**src/rtl/screen_arbiter_pkg.sv**
```systemverilog
// Shared Hack memory-map constants, arbiter state/access encodings and the CPU address decode
// used by the screen arbiter and the CPU memory decode.
package screen_arbiter_pkg;

  localparam logic [14:0] SCREEN_BASE = 15'h4000;
  localparam logic [14:0] SCREEN_END  = 15'h5FFF;
  localparam logic [14:0] KBD_ADDR    = 15'h6000;

  typedef enum logic [1:0] {
    ST_IDLE    = 2'd0,
    ST_ISSUE   = 2'd1,
    ST_CAPTURE = 2'd2,
    ST_DONE    = 2'd3
  } arb_state_e;

  // RD/WR touch the screen RAM; VAL returns a locally held word; DROP completes with no effect.
  typedef enum logic [1:0] {
    ACC_RD   = 2'd0,
    ACC_WR   = 2'd1,
    ACC_VAL  = 2'd2,
    ACC_DROP = 2'd3
  } acc_kind_e;

  typedef enum logic [1:0] {
    REG_SCREEN = 2'd0,
    REG_KBD    = 2'd1,
    REG_NONE   = 2'd2
  } region_e;

  function automatic region_e decode_region(input logic [14:0] addr);
    if (addr >= SCREEN_BASE && addr <= SCREEN_END) begin
      return REG_SCREEN;
    end else if (addr == KBD_ADDR) begin
      return REG_KBD;
    end
    return REG_NONE;
  endfunction

endpackage

```
**src/rtl/arb_starve_pick.sv**
```systemverilog
// Two-way winner select (video preferred) with a saturating CPU wait counter that forces the CPU
// ahead once it has waited CPU_MAX_WAIT cycles; grants are combinational, the counter is registered.
module arb_starve_pick #(
  parameter int CPU_MAX_WAIT = 8
) (
  input  logic clk,
  input  logic rst_n,
  input  logic arb_en,
  input  logic cpu_req,
  input  logic cpu_ack,
  input  logic vid_req,
  input  logic vid_ack,
  output logic grant_cpu,
  output logic grant_vid
);

  localparam int CNT_W = $clog2(CPU_MAX_WAIT + 1);
  localparam logic [CNT_W-1:0] MAX_CNT = CNT_W'(CPU_MAX_WAIT);

  logic [CNT_W-1:0] wait_q;
  logic [CNT_W-1:0] wait_d;
  logic             cpu_live;
  logic             vid_live;
  logic             starved;

  // A requester still showing its ack is holding a request that was just served.
  assign cpu_live = cpu_req & ~cpu_ack;
  assign vid_live = vid_req & ~vid_ack;
  assign starved  = (wait_q == MAX_CNT);

  always_comb begin
    grant_cpu = arb_en & cpu_live & (~vid_live | starved);
    grant_vid = arb_en & vid_live & ~grant_cpu;
  end

  always_comb begin
    wait_d = wait_q;
    if (!cpu_req || grant_cpu) begin
      wait_d = '0;
    end else if (!cpu_ack && !starved) begin
      wait_d = wait_q + 1'b1;
    end
  end

  always_ff @(posedge clk or negedge rst_n) begin
    if (!rst_n) begin
      wait_q <= '0;
    end else begin
      wait_q <= wait_d;
    end
  end

endmodule

```
**src/rtl/screen_arbiter.sv**
```systemverilog
// Shares the single-port 8K x 16 screen RAM between the Hack CPU and VGA scanout, and answers keyboard reads.
// Screen read acks 3 edges after grant, all other accesses 2; requesters hold req until their ack.
module screen_arbiter
  import screen_arbiter_pkg::*;
#(
  parameter int CPU_MAX_WAIT = 8,
  parameter int KBD_W        = 8
) (
  input  logic             clk,
  input  logic             rst_n,
  input  logic             cpu_req,
  input  logic             cpu_we,
  input  logic [14:0]      cpu_addr,
  input  logic [15:0]      cpu_wdata,
  output logic             cpu_ack,
  output logic [15:0]      cpu_rdata,
  input  logic             vid_req,
  input  logic [12:0]      vid_addr,
  output logic             vid_ack,
  output logic [15:0]      vid_rdata,
  input  logic [KBD_W-1:0] keyboard,
  output logic [12:0]      ram_addr,
  output logic [15:0]      ram_d,
  output logic             ram_we,
  input  logic [15:0]      ram_q
);

  arb_state_e  state_q;
  acc_kind_e   kind_q;
  logic        owner_vid_q;
  logic [15:0] val_q;
  logic [15:0] cpu_rdata_q;
  logic [15:0] vid_rdata_q;
  logic [12:0] ram_addr_q;
  logic [15:0] ram_d_q;
  logic        ram_we_q;
  logic        cpu_ack_q;
  logic        vid_ack_q;
  logic        arb_en;
  logic        grant_cpu;
  logic        grant_vid;

  // DONE doubles as an arbitration slot so back-to-back accesses need no idle bubble.
  assign arb_en = (state_q == ST_IDLE) || (state_q == ST_DONE);

  arb_starve_pick #(
    .CPU_MAX_WAIT(CPU_MAX_WAIT)
  ) u_pick (
    .clk      (clk),
    .rst_n    (rst_n),
    .arb_en   (arb_en),
    .cpu_req  (cpu_req),
    .cpu_ack  (cpu_ack_q),
    .vid_req  (vid_req),
    .vid_ack  (vid_ack_q),
    .grant_cpu(grant_cpu),
    .grant_vid(grant_vid)
  );

  always_ff @(posedge clk or negedge rst_n) begin
    if (!rst_n) begin
      state_q     <= ST_IDLE;
      kind_q      <= ACC_RD;
      owner_vid_q <= 1'b0;
      val_q       <= '0;
      cpu_rdata_q <= '0;
      vid_rdata_q <= '0;
      ram_addr_q  <= '0;
      ram_d_q     <= '0;
      ram_we_q    <= 1'b0;
      cpu_ack_q   <= 1'b0;
      vid_ack_q   <= 1'b0;
    end else begin
      cpu_ack_q <= 1'b0;
      vid_ack_q <= 1'b0;
      ram_we_q  <= 1'b0;
      case (state_q)
        ST_IDLE, ST_DONE: begin
          state_q <= ST_IDLE;
          if (grant_cpu) begin
            owner_vid_q <= 1'b0;
            state_q     <= ST_ISSUE;
            case (decode_region(cpu_addr))
              REG_SCREEN: begin
                ram_addr_q <= cpu_addr[12:0];
                if (cpu_we) begin
                  ram_d_q  <= cpu_wdata;
                  ram_we_q <= 1'b1;
                  kind_q   <= ACC_WR;
                end else begin
                  kind_q   <= ACC_RD;
                end
              end
              REG_KBD: begin
                kind_q <= cpu_we ? ACC_DROP : ACC_VAL;
                val_q  <= 16'(keyboard);
              end
              default: begin
                kind_q <= cpu_we ? ACC_DROP : ACC_VAL;
                val_q  <= '0;
              end
            endcase
          end else if (grant_vid) begin
            owner_vid_q <= 1'b1;
            ram_addr_q  <= vid_addr;
            kind_q      <= ACC_RD;
            state_q     <= ST_ISSUE;
          end
        end
        ST_ISSUE: begin
          if (kind_q == ACC_RD) begin
            state_q <= ST_CAPTURE;
          end else begin
            // Writes commit in the RAM on this edge; non-RAM accesses only need the ack.
            state_q   <= ST_DONE;
            cpu_ack_q <= 1'b1;
            if (kind_q == ACC_VAL) begin
              cpu_rdata_q <= val_q;
            end
          end
        end
        ST_CAPTURE: begin
          state_q <= ST_DONE;
          if (owner_vid_q) begin
            vid_rdata_q <= ram_q;
            vid_ack_q   <= 1'b1;
          end else begin
            cpu_rdata_q <= ram_q;
            cpu_ack_q   <= 1'b1;
          end
        end
        default: state_q <= ST_IDLE;
      endcase
    end
  end

  assign cpu_ack   = cpu_ack_q;
  assign cpu_rdata = cpu_rdata_q;
  assign vid_ack   = vid_ack_q;
  assign vid_rdata = vid_rdata_q;
  assign ram_addr  = ram_addr_q;
  assign ram_d     = ram_d_q;
  assign ram_we    = ram_we_q;

endmodule

```
**config.mk**
```make
export PLATFORM = ihp-sg13g2
export DESIGN_NAME = screen_arbiter
export DESIGN_NICKNAME = d
export VERILOG_FILES = /design/src/rtl/screen_arbiter_pkg.sv /design/src/rtl/arb_starve_pick.sv /design/src/rtl/screen_arbiter.sv
export SDC_FILE = /design/constraint.sdc
export NUM_CORES = 1
export LEC_CHECK = 0
export ABC_CLOCK_PERIOD_IN_PS = 3000
export BUFFER_PORTS_ARGS = -buffer_cell sg13g2_buf_4
export CORE_MARGIN = 22
export CORE_UTILIZATION = 30
export DETAILED_ROUTE_END_ITERATION = 10
export PLACE_DENSITY = 0.54
export SLEW_MARGIN = 20
export SYNTH_ARGS = -nofsm -noshare
export SYNTH_HDL_FRONTEND = slang
export SYNTH_HIERARCHICAL = 1
export SYNTH_SLANG_ARGS = --single-unit
```
**constraint.sdc**
```tcl
create_clock -name clk -period 3 [get_ports clk]
set_input_delay 0.45 -clock clk [delete_from_list [all_inputs] [get_ports clk]]
set_output_delay 0.45 -clock clk [all_outputs]
set_load 0.005 [all_outputs]
```
==> results of run 1 <==
-- path summary, 6_finish.rpt --
kind	depth (start not counted)	endpoint	slack, ns
worst min-delay path	2	val_q[5]$_DFFE_PN0P_	0.29
worst max-delay path	8	ram_addr[9]$_DFFE_PN0P_	1.16
worst min register to register	2	val_q[5]$_DFFE_PN0P_	0.29
max in group asynchronous	4	cpu_rdata[14]$_DFFE_PN0P_	1.87
min in group asynchronous	1	u_pick/wait_q[0]$_DFFE_PN0P_	0.36
worst max register to register	8	ram_addr[9]$_DFFE_PN0P_	1.16
-- layer usage --
layer,up-vias,wire (um)
Metal1,1434,-
Metal4,0,31
Metal5,-,0
Metal2,1147,7270
Metal3,8,7200
-- placed cells by master (no fill, tap or decap), drive strengths merged --
cell	netlist	layout
nor2b	9	9
xnor2	2	2
or3	1	1
nand4	2	2
nand2	42	42
a221oi	2	2
a22oi	4	4
inv	16	31
nand3	2	2
o21ai	27	27
a21oi	10	10
mux2	59	59
and2	8	8
nor4	4	4
nand3b	2	2
a21o	1	1
nor2	5	5
nand2b	6	6
dfrbpq	81	81
and3	1	1
buf	14	182
-- power by group --
part,internal [W],switching [W]
Combinational,0.000805,0.000476
Clock,0.000811,0.000359
Sequential,0.00211,0.000177
Total,0.00372,0.00101
-- flip-flops by register name, summed over array words and instances, names as in the netlist --
register and flops:
cpu_rdata 16, ram_d 16, vid_rdata 16, ram_addr 13, val_q 8, u_pick/wait_q 4, kind_q 2, state_q 2
cpu_ack 1, owner_vid_q 1, ram_we 1, vid_ack 1
-- cell type report --
| class | instances | area, sq um |
|---|---|---|
| inverters | 16 | 87.1 |
| repair buffers | 165 | 2180 |
| multi-input cells | 187 | 2230 |
| flip-flops and latches | 81 | 3970 |
| clock inverters | 15 | 81.6 |
| clock buffers | 17 | 749 |
| fillers | 1227 | 11700 |
-- worst register-to-register path: cells and delay by family (launching register included) --
family / cells / stage delay (ns)
AND/OR/NAND/NOR: 3 / 0.45
multiplexers: 2 / 0.43
buffers and inverters: 1 / 0.24
XOR/XNOR: 1 / 0.22
flip-flops: 1 / 0.20
AO/OA/AOI/OAI: 1 / 0.19
-- cells by family after synthesis --
family	Yosys count
and+or+nand+nor	82
DFF	81
muxes	59
AOI/OAI and AO/OA	44
buffers and inverters	30
xor gates and xnor gates	2
-- synthesized netlist by cell type --
cell type | count | share of area [%]
nor2_2 | 2 | 0.34
dfrbpq_1 | 81 | 62
xnor2_1 | 2 | 0.45
nor2b_2 | 1 | 0.20
nand2b_1 | 6 | 0.85
a21oi_1 | 10 | 1.4
nand4_1 | 2 | 0.34
nor4_1 | 4 | 0.68
mux2_1 | 52 | 15
a221oi_1 | 2 | 0.45
buf_1 | 9 | 1.0
a22oi_1 | 4 | 0.68
mux2_2 | 7 | 2.2
o21ai_1 | 27 | 3.8
nand2_1 | 42 | 4.8
a21o_1 | 1 | 0.20
buf_8 | 1 | 0.37
and3_1 | 1 | 0.20
and2_1 | 8 | 1.1
or3_1 | 1 | 0.20
nand3b_1 | 2 | 0.40
nor2_1 | 3 | 0.34
nor2b_1 | 8 | 1.1
nand3_1 | 2 | 0.28
inv_1 | 16 | 1.4
buf_2 | 4 | 0.57
-- through the flow --
stage          hold slack [ns]  power [W]  worst slack, ns
5_1_grt                  0.299    0.00498            0.939
3_5_place_dp             0.278    0.00362             1.15
3_3_place_gp             0.274    0.00360             1.21
2_1_floorplan            0.263    0.00285             1.31
4_1_cts                  0.287    0.00481             1.14
6_report                 0.285    0.00474             1.16
==> flow_summary.html, run 1 <==
<table>
<tr><th>Metric</th><th>Value</th></tr>
<tr><th colspan="2">Worst setup path</th></tr>
<tr><td>Critical path's largest stage delay</td><td>0.24 ns</td></tr>
<tr><td>Crit. End Element</td><td>flip-flop</td></tr>
<tr><td>Crit path max-delay cell type</td><td>buf_1</td></tr>
<tr><td>Family of cells with the greatest summed delay on the critical path</td><td>simple AND/OR/NAND/NOR gates</td></tr>
<tr><td>Crit path DAT</td><td>2.01 ns</td></tr>
<tr><td>Cells traversed along the worst timing path</td><td>xnor2_1 -&gt; nor2b_1 -&gt; nand2_1 -&gt; a21oi_1 -&gt; mux2_1 -&gt; nor2_2 -&gt; buf_1 -&gt; mux2_1</td></tr>
<tr><td>Critical path buffers and inverters</td><td>1</td></tr>
<tr><td>Type of the worst setup path</td><td>reg -&gt; reg</td></tr>
<tr><td>Critical path fanouts, max</td><td>8</td></tr>
<tr><td>Worst setup SP type</td><td>flip-flop</td></tr>
<tr><td>Reg-to-reg critical path startpoint</td><td>state_q[0]$_DFF_PN0_</td></tr>
<tr><td>Critical path launch point</td><td>state_q[0]$_DFF_PN0_</td></tr>
<tr><td>Required time of the worst setup path</td><td>3.17 ns</td></tr>
<tr><td>Crit-path most repeated cell</td><td>mux2_1</td></tr>
<tr><th colspan="2">Timing</th></tr>
<tr><td>Setup violation total in the final timing report</td><td>0</td></tr>
<tr><td>Total Negative Setup Slacks</td><td>0 ns</td></tr>
<tr><td>Layout Skew</td><td>0.00455 ns</td></tr>
<tr><td>Shortest clock period the worst path allows after layout</td><td>1.84 ns</td></tr>
<tr><td>Final period util</td><td>61.4%</td></tr>
<tr><td>Pins over their fanout limit</td><td>1</td></tr>
<tr><td>Final Slew Violations</td><td>0</td></tr>
<tr><td>Slew headroom</td><td>89.0%</td></tr>
<tr><td>Fmax</td><td>543 MHz</td></tr>
<tr><td>Final Hold Fails</td><td>0</td></tr>
<tr><td>Pin slew with the least headroom to its limit</td><td>0.276 ns</td></tr>
<tr><td>Setup repair after global routing missed its margin</td><td>no</td></tr>
<tr><th colspan="2">Synthesis</th></tr>
<tr><td>Syn nets</td><td>371</td></tr>
<tr><td>Synth unique cells</td><td>26</td></tr>
<tr><td>Synth Warn #</td><td>4</td></tr>
<tr><td>Yosys reg bits</td><td>81</td></tr>
<tr><td>Sequential area share after synthesis</td><td>61.9%</td></tr>
<tr><td>Synthesized area</td><td>0.00641 sq mm</td></tr>
<tr><td>Synthesized-area fraction occupied by xor and xnor cells</td><td>0.453%</td></tr>
<tr><td>Largest family of logic cells by synthesized area</td><td>multiplexers</td></tr>
<tr><td>Fraction of the mapped netlist area in compound gates</td><td>6.57%</td></tr>
<tr><td>Synthesized area divided by synthesized cell count</td><td>21.5 sq um</td></tr>
<tr><td>Share of cell area taken by muxes after synthesis</td><td>16.9%</td></tr>
<tr><td>Simple logic cell fraction of the synthesized area</td><td>10.8%</td></tr>
<tr><td>Mapped Cells</td><td>298</td></tr>
<tr><th colspan="2">Floorplan</th></tr>
<tr><td>Height of the die</td><td>190 um</td></tr>
<tr><td>Core Rows</td><td>38</td></tr>
<tr><td>Well-tap cell count</td><td>0</td></tr>
<tr><td>Standard cell core area</td><td>0.0210 sq mm</td></tr>
<tr><td>Full die area</td><td>0.0362 sq mm</td></tr>
<tr><td>Starting utilization of the core area</td><td>30.6%</td></tr>
<tr><td>Number of top-level design ports</td><td>137</td></tr>
<tr><td>Die extent in x</td><td>190 um</td></tr>
<tr><th colspan="2">CTS</th></tr>
<tr><td>Maximum clock insertion buffer count</td><td>2</td></tr>
<tr><td>H-tree levels</td><td>4</td></tr>
<tr><td>Post-CTS Setup Inserts</td><td>0</td></tr>
<tr><td>Clock buffers created by TritonCTS</td><td>17</td></tr>
<tr><td>Count of cells resized by post-cts repair</td><td>0</td></tr>
<tr><td>Clock-pin slew on the worst setup and hold paths</td><td>0.03 ns</td></tr>
<tr><td>Root cell of the clock tree</td><td>buf_8</td></tr>
<tr><td>Hold buffer count at cts</td><td>0</td></tr>
<tr><td>Latest clock arrival within the worst-skew pair</td><td>0.29 ns</td></tr>
<tr><td>CTS tree</td><td>built</td></tr>
<tr><td>Count of clock tree sinks</td><td>81</td></tr>
<tr><th colspan="2">Global route</th></tr>
<tr><td>Antenna violations before repair</td><td>0</td></tr>
<tr><td>Global-route track usage on Metal3</td><td>9.97%</td></tr>
<tr><td>Metal4 Usage GRT</td><td>0%</td></tr>
<tr><td>Number of global-route vias before repair</td><td>3003</td></tr>
<tr><td>Wire length of the first global-routing pass</td><td>22.0 mm</td></tr>
<tr><td>Largest net degree at the start of global routing</td><td>17</td></tr>
<tr><td>Global-route usage over all layers</td><td>5.57%</td></tr>
<tr><td>GRT Metal2 Usage</td><td>12.5%</td></tr>
<tr><td>Most utilized layer in the global route result</td><td>Metal2</td></tr>
<tr><td>Total congestion overflow</td><td>0</td></tr>
<tr><th colspan="2">Final layout</th></tr>
<tr><td>Filler-free cell count of the finished design</td><td>481</td></tr>
<tr><td>Layout Area Growth over Synthesis</td><td>45.1%</td></tr>
<tr><td>Antenna cell count</td><td>0</td></tr>
<tr><td>Final net count</td><td>541</td></tr>
<tr><td>Design Area, Final</td><td>0.00930 sq mm</td></tr>
<tr><td>Layout Utilization</td><td>44.4%</td></tr>
<tr><td>Fraction of layout cells with a size suffix above 1</td><td>33.9%</td></tr>
<tr><th colspan="2">Place</th></tr>
<tr><td>RD Place Congestion</td><td>0.582</td></tr>
<tr><td>Number of I/O port buffers</td><td>136</td></tr>
<tr><td>DP Wirelength</td><td>12.1 mm</td></tr>
<tr><td>Area after DPL</td><td>0.00847 sq mm</td></tr>
<tr><td>Cell Count Post-Placement</td><td>449</td></tr>
<tr><th colspan="2">Routing</th></tr>
<tr><td>First-iteration detailed-routing DRC count</td><td>100</td></tr>
<tr><td>First-pass detailed-route iteration total</td><td>4</td></tr>
<tr><td>Wirelength, routed</td><td>14.5 mm</td></tr>
<tr><td>DR vias/cell</td><td>5.38</td></tr>
<tr><td>Wire per inst</td><td>30.2 um</td></tr>
<tr><td>DRC violations left</td><td>0</td></tr>
<tr><td>Count of vias placed by the detailed router</td><td>2589</td></tr>
<tr><td>Post-DRT Antenna Nets</td><td>0</td></tr>
<tr><th colspan="2">Status</th></tr>
<tr><td>Failing checks</td><td>fanout limit</td></tr>
<tr><td>Status</td><td>finished with violations</td></tr>
<tr><th colspan="2">Min path</th></tr>
<tr><td>Worst hold path type</td><td>reg -&gt; reg</td></tr>
<tr><td>Hold wc startpoint</td><td>val_q[5]$_DFFE_PN0P_</td></tr>
<tr><th colspan="2">Pwr</th></tr>
<tr><td>Leakage power</td><td>809 nW</td></tr>
<tr><td>Largest vdd supply drop</td><td>9.75 mV</td></tr>
<tr><td>Pwr Density</td><td>509 mW/mm^2</td></tr>
<tr><th colspan="2">Run</th></tr>
<tr><td>Max_cap viols</td><td>0</td></tr>
</table>
(Power assumes the default switching activity.)
==> run 2, diff against run 1 <==
--- a/config.mk
+++ b/config.mk
@@ -5,12 +5,12 @@
 export SDC_FILE = /design/constraint.sdc
 export NUM_CORES = 1
 export LEC_CHECK = 0
-export ABC_CLOCK_PERIOD_IN_PS = 3000
+export ABC_CLOCK_PERIOD_IN_PS = 1610
 export BUFFER_PORTS_ARGS = -buffer_cell sg13g2_buf_4
 export CORE_MARGIN = 22
 export CORE_UTILIZATION = 30
 export DETAILED_ROUTE_END_ITERATION = 10
-export PLACE_DENSITY = 0.54
+export PLACE_DENSITY = 0.56
 export SLEW_MARGIN = 20
 export SYNTH_ARGS = -nofsm -noshare
 export SYNTH_HDL_FRONTEND = slang
==> constraint.sdc (replaced) <==
create_clock -name clk -period 1.61 [get_ports clk]
set_input_delay 0.2415 -clock clk [delete_from_list [all_inputs] [get_ports clk]]
set_output_delay 0.2415 -clock clk [all_outputs]
set_load 0.005 [all_outputs]
==> flow_summary.html, run 2 (synthesis results as in run 1) <==
<table>
<tr><th>Metric</th><th>Value</th></tr>
<tr><th colspan="2">Status</th></tr>
<tr><td>Status</td><td>finished with violations (unchanged)</td></tr>
<tr><td>Failing checks</td><td>fanout limit (unchanged)</td></tr>
<tr><th colspan="2">Global route</th></tr>
<tr><td>Wire length of the first global-routing pass</td><td>22.2 mm (was 22.0 mm)</td></tr>
<tr><td>Number of global-route vias before repair</td><td>3079 (was 3003)</td></tr>
<tr><td>Total congestion overflow</td><td>0 (unchanged)</td></tr>
<tr><td>Largest net degree at the start of global routing</td><td>17 (unchanged)</td></tr>
<tr><td>Global-route usage over all layers</td><td>5.69% (was 5.57%)</td></tr>
<tr><td>Antenna violations before repair</td><td>0 (unchanged)</td></tr>
<tr><th colspan="2">Timing</th></tr>
<tr><td>Layout Skew</td><td>0.00824 ns (was 0.00455 ns)</td></tr>
<tr><td>Setup repair after global routing missed its margin</td><td>no (unchanged)</td></tr>
<tr><td>Pins over their fanout limit</td><td>1 (unchanged)</td></tr>
<tr><td>Slew headroom</td><td>86.5% (was 89.0%)</td></tr>
<tr><td>Final Slew Violations</td><td>0 (unchanged)</td></tr>
<tr><td>Final Hold Fails</td><td>0 (unchanged)</td></tr>
<tr><td>Min setup slack post-route</td><td>0.161 ns (was 1.16 ns)</td></tr>
<tr><td>Shortest clock period the worst path allows after layout</td><td>1.45 ns (was 1.84 ns)</td></tr>
<tr><td>Fmax</td><td>690 MHz (was 543 MHz)</td></tr>
<tr><td>WHS</td><td>0.119 ns (was 0.285 ns)</td></tr>
<tr><td>Pin slew with the least headroom to its limit</td><td>0.338 ns (was 0.276 ns)</td></tr>
<tr><td>Setup violation total in the final timing report</td><td>0 (unchanged)</td></tr>
<tr><td>Final period util</td><td>90.0% (was 61.4%)</td></tr>
<tr><th colspan="2">CTS</th></tr>
<tr><td>H-tree levels</td><td>4 (unchanged)</td></tr>
<tr><td>Clock-pin slew on the worst setup and hold paths</td><td>0.03 ns (about the same)</td></tr>
<tr><td>Maximum clock insertion buffer count</td><td>2 (unchanged)</td></tr>
<tr><td>Clock buffers created by TritonCTS</td><td>17 (unchanged)</td></tr>
<tr><td>CTS tree</td><td>built (unchanged)</td></tr>
<tr><td>Hold buffer count at cts</td><td>0 (unchanged)</td></tr>
<tr><td>Latest clock arrival within the worst-skew pair</td><td>0.30 ns (was 0.29 ns)</td></tr>
<tr><td>Root cell of the clock tree</td><td>buf_8 (unchanged)</td></tr>
<tr><td>Post-CTS Setup Inserts</td><td>0 (unchanged)</td></tr>
<tr><td>Count of clock tree sinks</td><td>81 (unchanged)</td></tr>
<tr><th colspan="2">Pwr</th></tr>
<tr><td>Overall power</td><td>0.00887 W (was 0.00474 W)</td></tr>
<tr><td>Leakage power</td><td>804 nW (was 809 nW)</td></tr>
<tr><td>Largest vdd supply drop</td><td>9.96 mV (was 9.75 mV)</td></tr>
<tr><td>Pwr Density</td><td>947 mW/mm^2 (was 509 mW/mm^2)</td></tr>
<tr><th colspan="2">Routing</th></tr>
<tr><td>Count of vias placed by the detailed router</td><td>2736 (was 2589)</td></tr>
<tr><td>DR vias/cell</td><td>5.63 (was 5.38)</td></tr>
<tr><td>Wire length on Metal3</td><td>7.42 mm (was 7.20 mm)</td></tr>
<tr><td>First-pass detailed-route iteration total</td><td>4 (unchanged)</td></tr>
<tr><td>Detailed-routing wirelength on Metal2</td><td>7.09 mm (was 7.27 mm)</td></tr>
<tr><td>Wire per inst</td><td>30.1 um (was 30.2 um)</td></tr>
<tr><td>Wirelength, routed</td><td>14.6 mm (was 14.5 mm)</td></tr>
<tr><td>Post-DRT Antenna Nets</td><td>0 (unchanged)</td></tr>
<tr><td>Metal4 wire length</td><td>129 um (was 31 um)</td></tr>
<tr><td>DRC violations left</td><td>0 (unchanged)</td></tr>
<tr><td>Uppermost signal routing layer after detailed routing</td><td>Metal4 (unchanged)</td></tr>
<tr><td>First-iteration detailed-routing DRC count</td><td>98 (was 100)</td></tr>
<tr><th colspan="2">Final layout</th></tr>
<tr><td>Most frequent cells in the layout</td><td>buf_4 (136), dfrbpq_1 (81), mux2_1 (52), nand2_1 (42), inv_1 (31) (unchanged)</td></tr>
<tr><td>Layout Area Growth over Synthesis</td><td>46.2% (was 45.1%)</td></tr>
<tr><td>Design Area, Final</td><td>0.00937 sq mm (was 0.00930 sq mm)</td></tr>
<tr><td>Final net count</td><td>546 (was 541)</td></tr>
<tr><td>Filler Cells Inserted</td><td>1232 (was 1227)</td></tr>
<tr><td>Antenna cell count</td><td>0 (unchanged)</td></tr>
<tr><td>Most frequent standard cell in the layout excluding fill and tap cells</td><td>buf_4 (unchanged)</td></tr>
<tr><td>Fraction of layout cells with a size suffix above 1</td><td>35.2% (was 33.9%)</td></tr>
<tr><th colspan="2">Place</th></tr>
<tr><td>Number of I/O port buffers</td><td>136 (unchanged)</td></tr>
<tr><td>DP Wirelength</td><td>12.0 mm (was 12.1 mm)</td></tr>
<tr><td>Worst setup slack before clock tree synthesis</td><td>-0.00138 ns (was 1.15 ns)</td></tr>
<tr><td>Area after DPL</td><td>0.00853 sq mm (was 0.00847 sq mm)</td></tr>
<tr><td>RD Place Congestion</td><td>0.582 (about the same)</td></tr>
<tr><th colspan="2">Worst setup path</th></tr>
<tr><td>Crit-path most repeated cell</td><td>mux2_1 (unchanged)</td></tr>
<tr><td>Crit path DAT</td><td>1.62 ns (was 2.01 ns)</td></tr>
<tr><td>Required time of the worst setup path</td><td>1.78 ns (was 3.17 ns)</td></tr>
<tr><td>Worst setup SP type</td><td>flip-flop (unchanged)</td></tr>
<tr><td>R2r endpoint</td><td>ram_addr[10]$_DFFE_PN0P_ (was ram_addr[9]$_DFFE_PN0P_)</td></tr>
<tr><td>Type of the worst setup path</td><td>reg -&gt; reg (unchanged)</td></tr>
<tr><td>Crit path max-delay cell type</td><td>dfrbpq_1 (was buf_1)</td></tr>
<tr><td>Crit. End Element</td><td>flip-flop (unchanged)</td></tr>
<tr><td>Critical path's largest stage delay</td><td>0.20 ns (was 0.24 ns)</td></tr>
<tr><td>Critical path fanouts, max</td><td>8 (unchanged)</td></tr>
<tr><td>Depth of the worst register-to-register path</td><td>8 (unchanged)</td></tr>
<tr><td>Cells traversed along the worst timing path</td><td>xnor2_1 -&gt; nor2b_2 -&gt; nand2_1 -&gt; a21oi_2 -&gt; buf_2 -&gt; buf_1 -&gt; mux2_1 -&gt; mux2_1 (was xnor2_1 -&gt; nor2b_1 -&gt; nand2_1 -&gt; a21oi_1 -&gt; mux2_1 -&gt; nor2_2 -&gt; buf_1 -&gt; mux2_1)</td></tr>
<tr><td>Reg-to-reg critical path startpoint</td><td>state_q[1]$_DFF_PN0_ (was state_q[0]$_DFF_PN0_)</td></tr>
<tr><td>Register-to-register path setup slack</td><td>0.16 ns (was 1.16 ns)</td></tr>
<tr><th colspan="2">Floorplan</th></tr>
<tr><td>Height of the die</td><td>190 um (unchanged)</td></tr>
<tr><td>Core Rows</td><td>38 (unchanged)</td></tr>
<tr><td>Die extent in x</td><td>190 um (unchanged)</td></tr>
<tr><td>Standard cell core area</td><td>0.0210 sq mm (unchanged)</td></tr>
<tr><td>Full die area</td><td>0.0362 sq mm (unchanged)</td></tr>
<tr><td>Number of top-level design ports</td><td>137 (unchanged)</td></tr>
<tr><td>Well-tap cell count</td><td>0 (unchanged)</td></tr>
<tr><td>Starting utilization of the core area</td><td>30.6% (unchanged)</td></tr>
<tr><th colspan="2">Min path</th></tr>
<tr><td>End point of the worst hold path</td><td>val_q[2]$_DFFE_PN0P_ (was val_q[5]$_DFFE_PN0P_)</td></tr>
<tr><td>Cell depth of the worst min-delay path</td><td>3 (was 2)</td></tr>
<tr><td>Hold wc startpoint</td><td>keyboard[2] (was val_q[5]$_DFFE_PN0P_)</td></tr>
<tr><td>Worst hold path type</td><td>in -&gt; reg (was reg -&gt; reg)</td></tr>
<tr><th colspan="2">Run</th></tr>
<tr><td>Max_cap viols</td><td>0 (unchanged)</td></tr>
</table>
-- run 2: cell types whose count changed in the layout (fill, tap and decap cells not counted) --
cell,change
a21oi_1,-1
buf_8,+1
buf_1,-1
a21oi_2,+1
nor2b_1,-1
buf_2,+5
nor2b_2,+1
-- run 2: stage by stage --
stage	setup TNS, ns	instances	util [%]
final	0	486	44.7
after global routing	0	486	44.7
after CTS	0	486	44.7
after detailed placement	-0.00138	454	40.7
after global placement	0	454	40.7
after floorplan	-0.0120	298	-
-- run 2: critical path: cells and delay by family, from the launching register on --
family	cells	cell delay [ns]
xor+xnor	1	0.11
compound gates	1	0.11
mux	2	0.31
buf+inv	2	0.37
simple gates	2	0.23
flops	1	0.20
-- run 2: area by class of cell --
type	instances	area, sq um	area share [%]
Timing Repair Buffer	170	2250	24.0
Multi-Input combinational cell	187	2240	23.9
Clock inverter	15	81.6	0.871
Sequential cell	81	3970	42.4
Clock buffer	17	749	8.00
Inverter	16	87.1	0.930
-- run 2: report_power, final --
| part | internal, W | switching [W] | total [W] |
|---|---|---|---|
| sequential | 0.00393 | 0.000308 | 0.00423 |
| clock | 0.00151 | 0.000684 | 0.00220 |
| combinational | 0.00153 | 0.000914 | 0.00244 |
-- run 2: worst max-delay path by stage --
stage	cells past startpoint	slack, ns	from	to
2_1_floorplan	9	-0.001	state_q[1]$_DFF_PN0_	ram_d[10]$_DFFE_PN0P_
3_3_place_gp	8	0.07	state_q[1]$_DFF_PN0_	ram_addr[7]$_DFFE_PN0P_
3_5_place_dp	8	-0.001	state_q[1]$_DFF_PN0_	ram_addr[10]$_DFFE_PN0P_
4_1_cts	9	0.07	state_q[1]$_DFF_PN0_	ram_d[11]$_DFFE_PN0P_
5_1_grt	9	0.02	state_q[1]$_DFF_PN0_	ram_d[10]$_DFFE_PN0P_
6_report	8	0.16	state_q[1]$_DFF_PN0_	ram_addr[10]$_DFFE_PN0P_
-- run 2: routing by layer --
layer   up-vias  GRT usage, %
Metal3       21          10.2
Metal2     1267          12.8
Metal4        0             0
Metal1     1448             -
Metal5        -             0
-- run 2: repair_timing --
action | in CTS | in global routing
setup endpoints to repair | 1 | 27
gates resized for setup | 1 | 1
pin swaps | 0 | 0
==> run 3, diff against run 2 <==
--- a/config.mk
+++ b/config.mk
@@ -11,6 +11,7 @@
 export CORE_UTILIZATION = 30
 export DETAILED_ROUTE_END_ITERATION = 10
 export PLACE_DENSITY = 0.56
+export REMOVE_ABC_BUFFERS = 1
 export SLEW_MARGIN = 20
 export SYNTH_ARGS = -nofsm -noshare
 export SYNTH_HDL_FRONTEND = slang
==> flow_summary.html, run 3 (synthesis results as in run 1) <==
<table>
<tr><th>Metric</th><th>Value</th></tr>
<tr><th colspan="2">Status</th></tr>
<tr><td>Status</td><td>finished with violations (unchanged)</td></tr>
<tr><td>Failing checks</td><td>fanout limit (unchanged)</td></tr>
<tr><th colspan="2">Pwr</th></tr>
<tr><td>Overall power</td><td>0.00891 W (was 0.00887 W)</td></tr>
<tr><td>Pwr Density</td><td>943 mW/mm^2 (was 947 mW/mm^2)</td></tr>
<tr><td>Largest vdd supply drop</td><td>12.0 mV (was 9.96 mV)</td></tr>
<tr><td>Leakage power</td><td>799 nW (was 804 nW)</td></tr>
<tr><th colspan="2">Routing</th></tr>
<tr><td>Count of vias placed by the detailed router</td><td>2672 (was 2736)</td></tr>
<tr><td>Wirelength, routed</td><td>14.6 mm (about the same)</td></tr>
<tr><td>First-pass detailed-route iteration total</td><td>5 (was 4)</td></tr>
<tr><td>Wire length on Metal3</td><td>7.25 mm (was 7.42 mm)</td></tr>
<tr><td>DR vias/cell</td><td>5.42 (was 5.63)</td></tr>
<tr><td>Metal4 wire length</td><td>99 um (was 129 um)</td></tr>
<tr><td>Detailed-routing wirelength on Metal2</td><td>7.20 mm (was 7.09 mm)</td></tr>
<tr><td>DRC violations left</td><td>0 (unchanged)</td></tr>
<tr><td>Post-DRT Antenna Nets</td><td>0 (unchanged)</td></tr>
<tr><td>Wire per inst</td><td>29.5 um (was 30.1 um)</td></tr>
<tr><td>First-iteration detailed-routing DRC count</td><td>60 (was 98)</td></tr>
<tr><th colspan="2">Timing</th></tr>
<tr><td>Pins over their fanout limit</td><td>1 (unchanged)</td></tr>
<tr><td>Total Negative Setup Slacks</td><td>0 ns (unchanged)</td></tr>
<tr><td>Layout Skew</td><td>0.0149 ns (was 0.00824 ns)</td></tr>
<tr><td>Pin slew with the least headroom to its limit</td><td>0.362 ns (was 0.338 ns)</td></tr>
<tr><td>Final Slew Violations</td><td>0 (unchanged)</td></tr>
<tr><td>Min setup slack post-route</td><td>0.124 ns (was 0.161 ns)</td></tr>
<tr><td>Shortest clock period the worst path allows after layout</td><td>1.49 ns (was 1.45 ns)</td></tr>
<tr><td>Setup repair after global routing missed its margin</td><td>no (unchanged)</td></tr>
<tr><td>Setup violation total in the final timing report</td><td>0 (unchanged)</td></tr>
<tr><td>Final period util</td><td>92.3% (was 90.0%)</td></tr>
<tr><td>Slew headroom</td><td>85.6% (was 86.5%)</td></tr>
<tr><td>Fmax</td><td>673 MHz (was 690 MHz)</td></tr>
<tr><td>Final Hold Fails</td><td>0 (unchanged)</td></tr>
<tr><th colspan="2">Global route</th></tr>
<tr><td>Largest net degree at the start of global routing</td><td>17 (unchanged)</td></tr>
<tr><td>Total congestion overflow</td><td>0 (unchanged)</td></tr>
<tr><td>Wire length of the first global-routing pass</td><td>22.1 mm (was 22.2 mm)</td></tr>
<tr><td>Antenna violations before repair</td><td>0 (unchanged)</td></tr>
<tr><td>Number of global-route vias before repair</td><td>3060 (was 3079)</td></tr>
<tr><td>Global-route usage over all layers</td><td>5.62% (was 5.69%)</td></tr>
<tr><th colspan="2">CTS</th></tr>
<tr><td>Latest clock arrival within the worst-skew pair</td><td>0.30 ns (about the same)</td></tr>
<tr><td>Clock buffers created by TritonCTS</td><td>17 (unchanged)</td></tr>
<tr><td>CTS tree</td><td>built (unchanged)</td></tr>
<tr><td>Count of clock tree sinks</td><td>81 (unchanged)</td></tr>
<tr><td>Hold buffer count at cts</td><td>0 (unchanged)</td></tr>
<tr><td>Root cell of the clock tree</td><td>buf_8 (unchanged)</td></tr>
<tr><td>Maximum clock insertion buffer count</td><td>2 (unchanged)</td></tr>
<tr><td>Clock-pin slew on the worst setup and hold paths</td><td>0.03 ns (about the same)</td></tr>
<tr><td>H-tree levels</td><td>4 (unchanged)</td></tr>
<tr><th colspan="2">Floorplan</th></tr>
<tr><td>Standard cell core area</td><td>0.0210 sq mm (unchanged)</td></tr>
<tr><td>Number of top-level design ports</td><td>137 (unchanged)</td></tr>
<tr><td>Core Rows</td><td>38 (unchanged)</td></tr>
<tr><td>Starting utilization of the core area</td><td>30.6% (unchanged)</td></tr>
<tr><td>Height of the die</td><td>190 um (unchanged)</td></tr>
<tr><td>Die extent in x</td><td>190 um (unchanged)</td></tr>
<tr><td>Full die area</td><td>0.0362 sq mm (unchanged)</td></tr>
<tr><td>Well-tap cell count</td><td>0 (unchanged)</td></tr>
<tr><th colspan="2">Worst setup path</th></tr>
<tr><td>Type of the worst setup path</td><td>reg -&gt; reg (unchanged)</td></tr>
<tr><td>Required time of the worst setup path</td><td>1.77 ns (was 1.78 ns)</td></tr>
<tr><td>Crit path DAT</td><td>1.64 ns (was 1.62 ns)</td></tr>
<tr><td>Worst setup SP type</td><td>flip-flop (unchanged)</td></tr>
<tr><td>Crit. End Element</td><td>flip-flop (unchanged)</td></tr>
<tr><td>Register-to-register path setup slack</td><td>0.12 ns (was 0.16 ns)</td></tr>
<tr><td>Critical path fanouts, max</td><td>8 (unchanged)</td></tr>
<tr><th colspan="2">Min path</th></tr>
<tr><td>Worst hold path type</td><td>in -&gt; reg (unchanged)</td></tr>
<tr><th colspan="2">Place</th></tr>
<tr><td>Area after DPL</td><td>0.00856 sq mm (was 0.00853 sq mm)</td></tr>
<tr><td>Worst setup slack before clock tree synthesis</td><td>0.0688 ns (was -0.00138 ns)</td></tr>
<tr><td>DP Wirelength</td><td>12.0 mm (about the same)</td></tr>
<tr><td>Number of I/O port buffers</td><td>136 (unchanged)</td></tr>
<tr><td>RD Place Congestion</td><td>0.570 (was 0.582)</td></tr>
<tr><th colspan="2">Final layout</th></tr>
<tr><td>Most frequent cells in the layout</td><td>buf_4 (138), dfrbpq_1 (81), mux2_1 (52), nand2_1 (42) (was buf_4 (136), dfrbpq_1 (81), mux2_1 (52), nand2_1 (42), inv_1 (31))</td></tr>
<tr><td>Design Area, Final</td><td>0.00945 sq mm (was 0.00937 sq mm)</td></tr>
<tr><td>Final net count</td><td>553 (was 546)</td></tr>
<tr><td>Fraction of layout cells with a size suffix above 1</td><td>35.5% (was 35.2%)</td></tr>
<tr><td>Antenna cell count</td><td>0 (unchanged)</td></tr>
<tr><td>Most frequent standard cell in the layout excluding fill and tap cells</td><td>buf_4 (unchanged)</td></tr>
<tr><td>Layout Area Growth over Synthesis</td><td>47.5% (was 46.2%)</td></tr>
<tr><th colspan="2">Run</th></tr>
<tr><td>Max_cap viols</td><td>0 (unchanged)</td></tr>
</table>
[run 3: cell count changes in the layout (fill, tap and decap cells not counted), sizes merged]
cell  before  now
buf      187  194
[run 3: through the flow]
stage	util [%]	instances	hold slack, ns
3_5_place_dp	40.8	458	0.277
6_report	45.1	493	0.113
3_3_place_gp	40.8	458	0.273
2_1_floorplan	-	284	0.263
4_1_cts	44.8	490	0.103
5_1_grt	45.1	493	0.0823
[run 3: repair_timing]
item | in CTS | in global routing
setup buffers | 0 | 3
gates resized for setup | 0 | 7
endpoints found under the setup margin | 0 | 34
[run 3: cell type report]
cell class | instances | area (sq um)
clock buffer | 17 | 749
timing repair buffer | 177 | 2330
multi-input combinational | 187 | 2240
inverter | 16 | 87.1
clock inverter | 15 | 81.6
fill | 1228 | 11500
sequential | 81 | 3970
[run 3: layer usage]
metal,part of all wire [%],global-route usage (%),vias to the layer above
Metal2,50,12.9,1184
Metal1,-,-,1464
Metal3,50,9.84,24
Metal4,0.68,0,0
Metal5,0,0,-
[run 3: final timing paths]
check / start / to / cells past startpoint
setup / recovery: state_q[0]$_DFF_PN0_ / val_q[4]$_DFFE_PN0P_ / 8
hold / removal: keyboard[3] / val_q[3]$_DFFE_PN0P_ / 3
hold reg to reg: val_q[2]$_DFFE_PN0P_ / val_q[2]$_DFFE_PN0P_ / 2
setup reg to reg: state_q[0]$_DFF_PN0_ / val_q[4]$_DFFE_PN0P_ / 8
max in group asynchronous: rst_n / u_pick/wait_q[2]$_DFFE_PN0P_ / 3
min in group asynchronous: rst_n / cpu_rdata[10]$_DFFE_PN0P_ / 1
[run 3: worst max-delay path: stages, from the launching register on]
cell	delay, ns
dfrbpq_1	0.20
xnor2_1	0.11
nor2b_1	0.14
nand2_1	0.08
a21oi_1	0.14
buf_4	0.17
nand3_1	0.10
or3_2	0.27
o21ai_1	0.13
[run 3: where the power goes]
part / switching, W / internal [W]
registers: 0.000324 / 0.00393
clock network: 0.000673 / 0.00151
logic: 0.000914 / 0.00156
total: 0.00191 / 0.00700
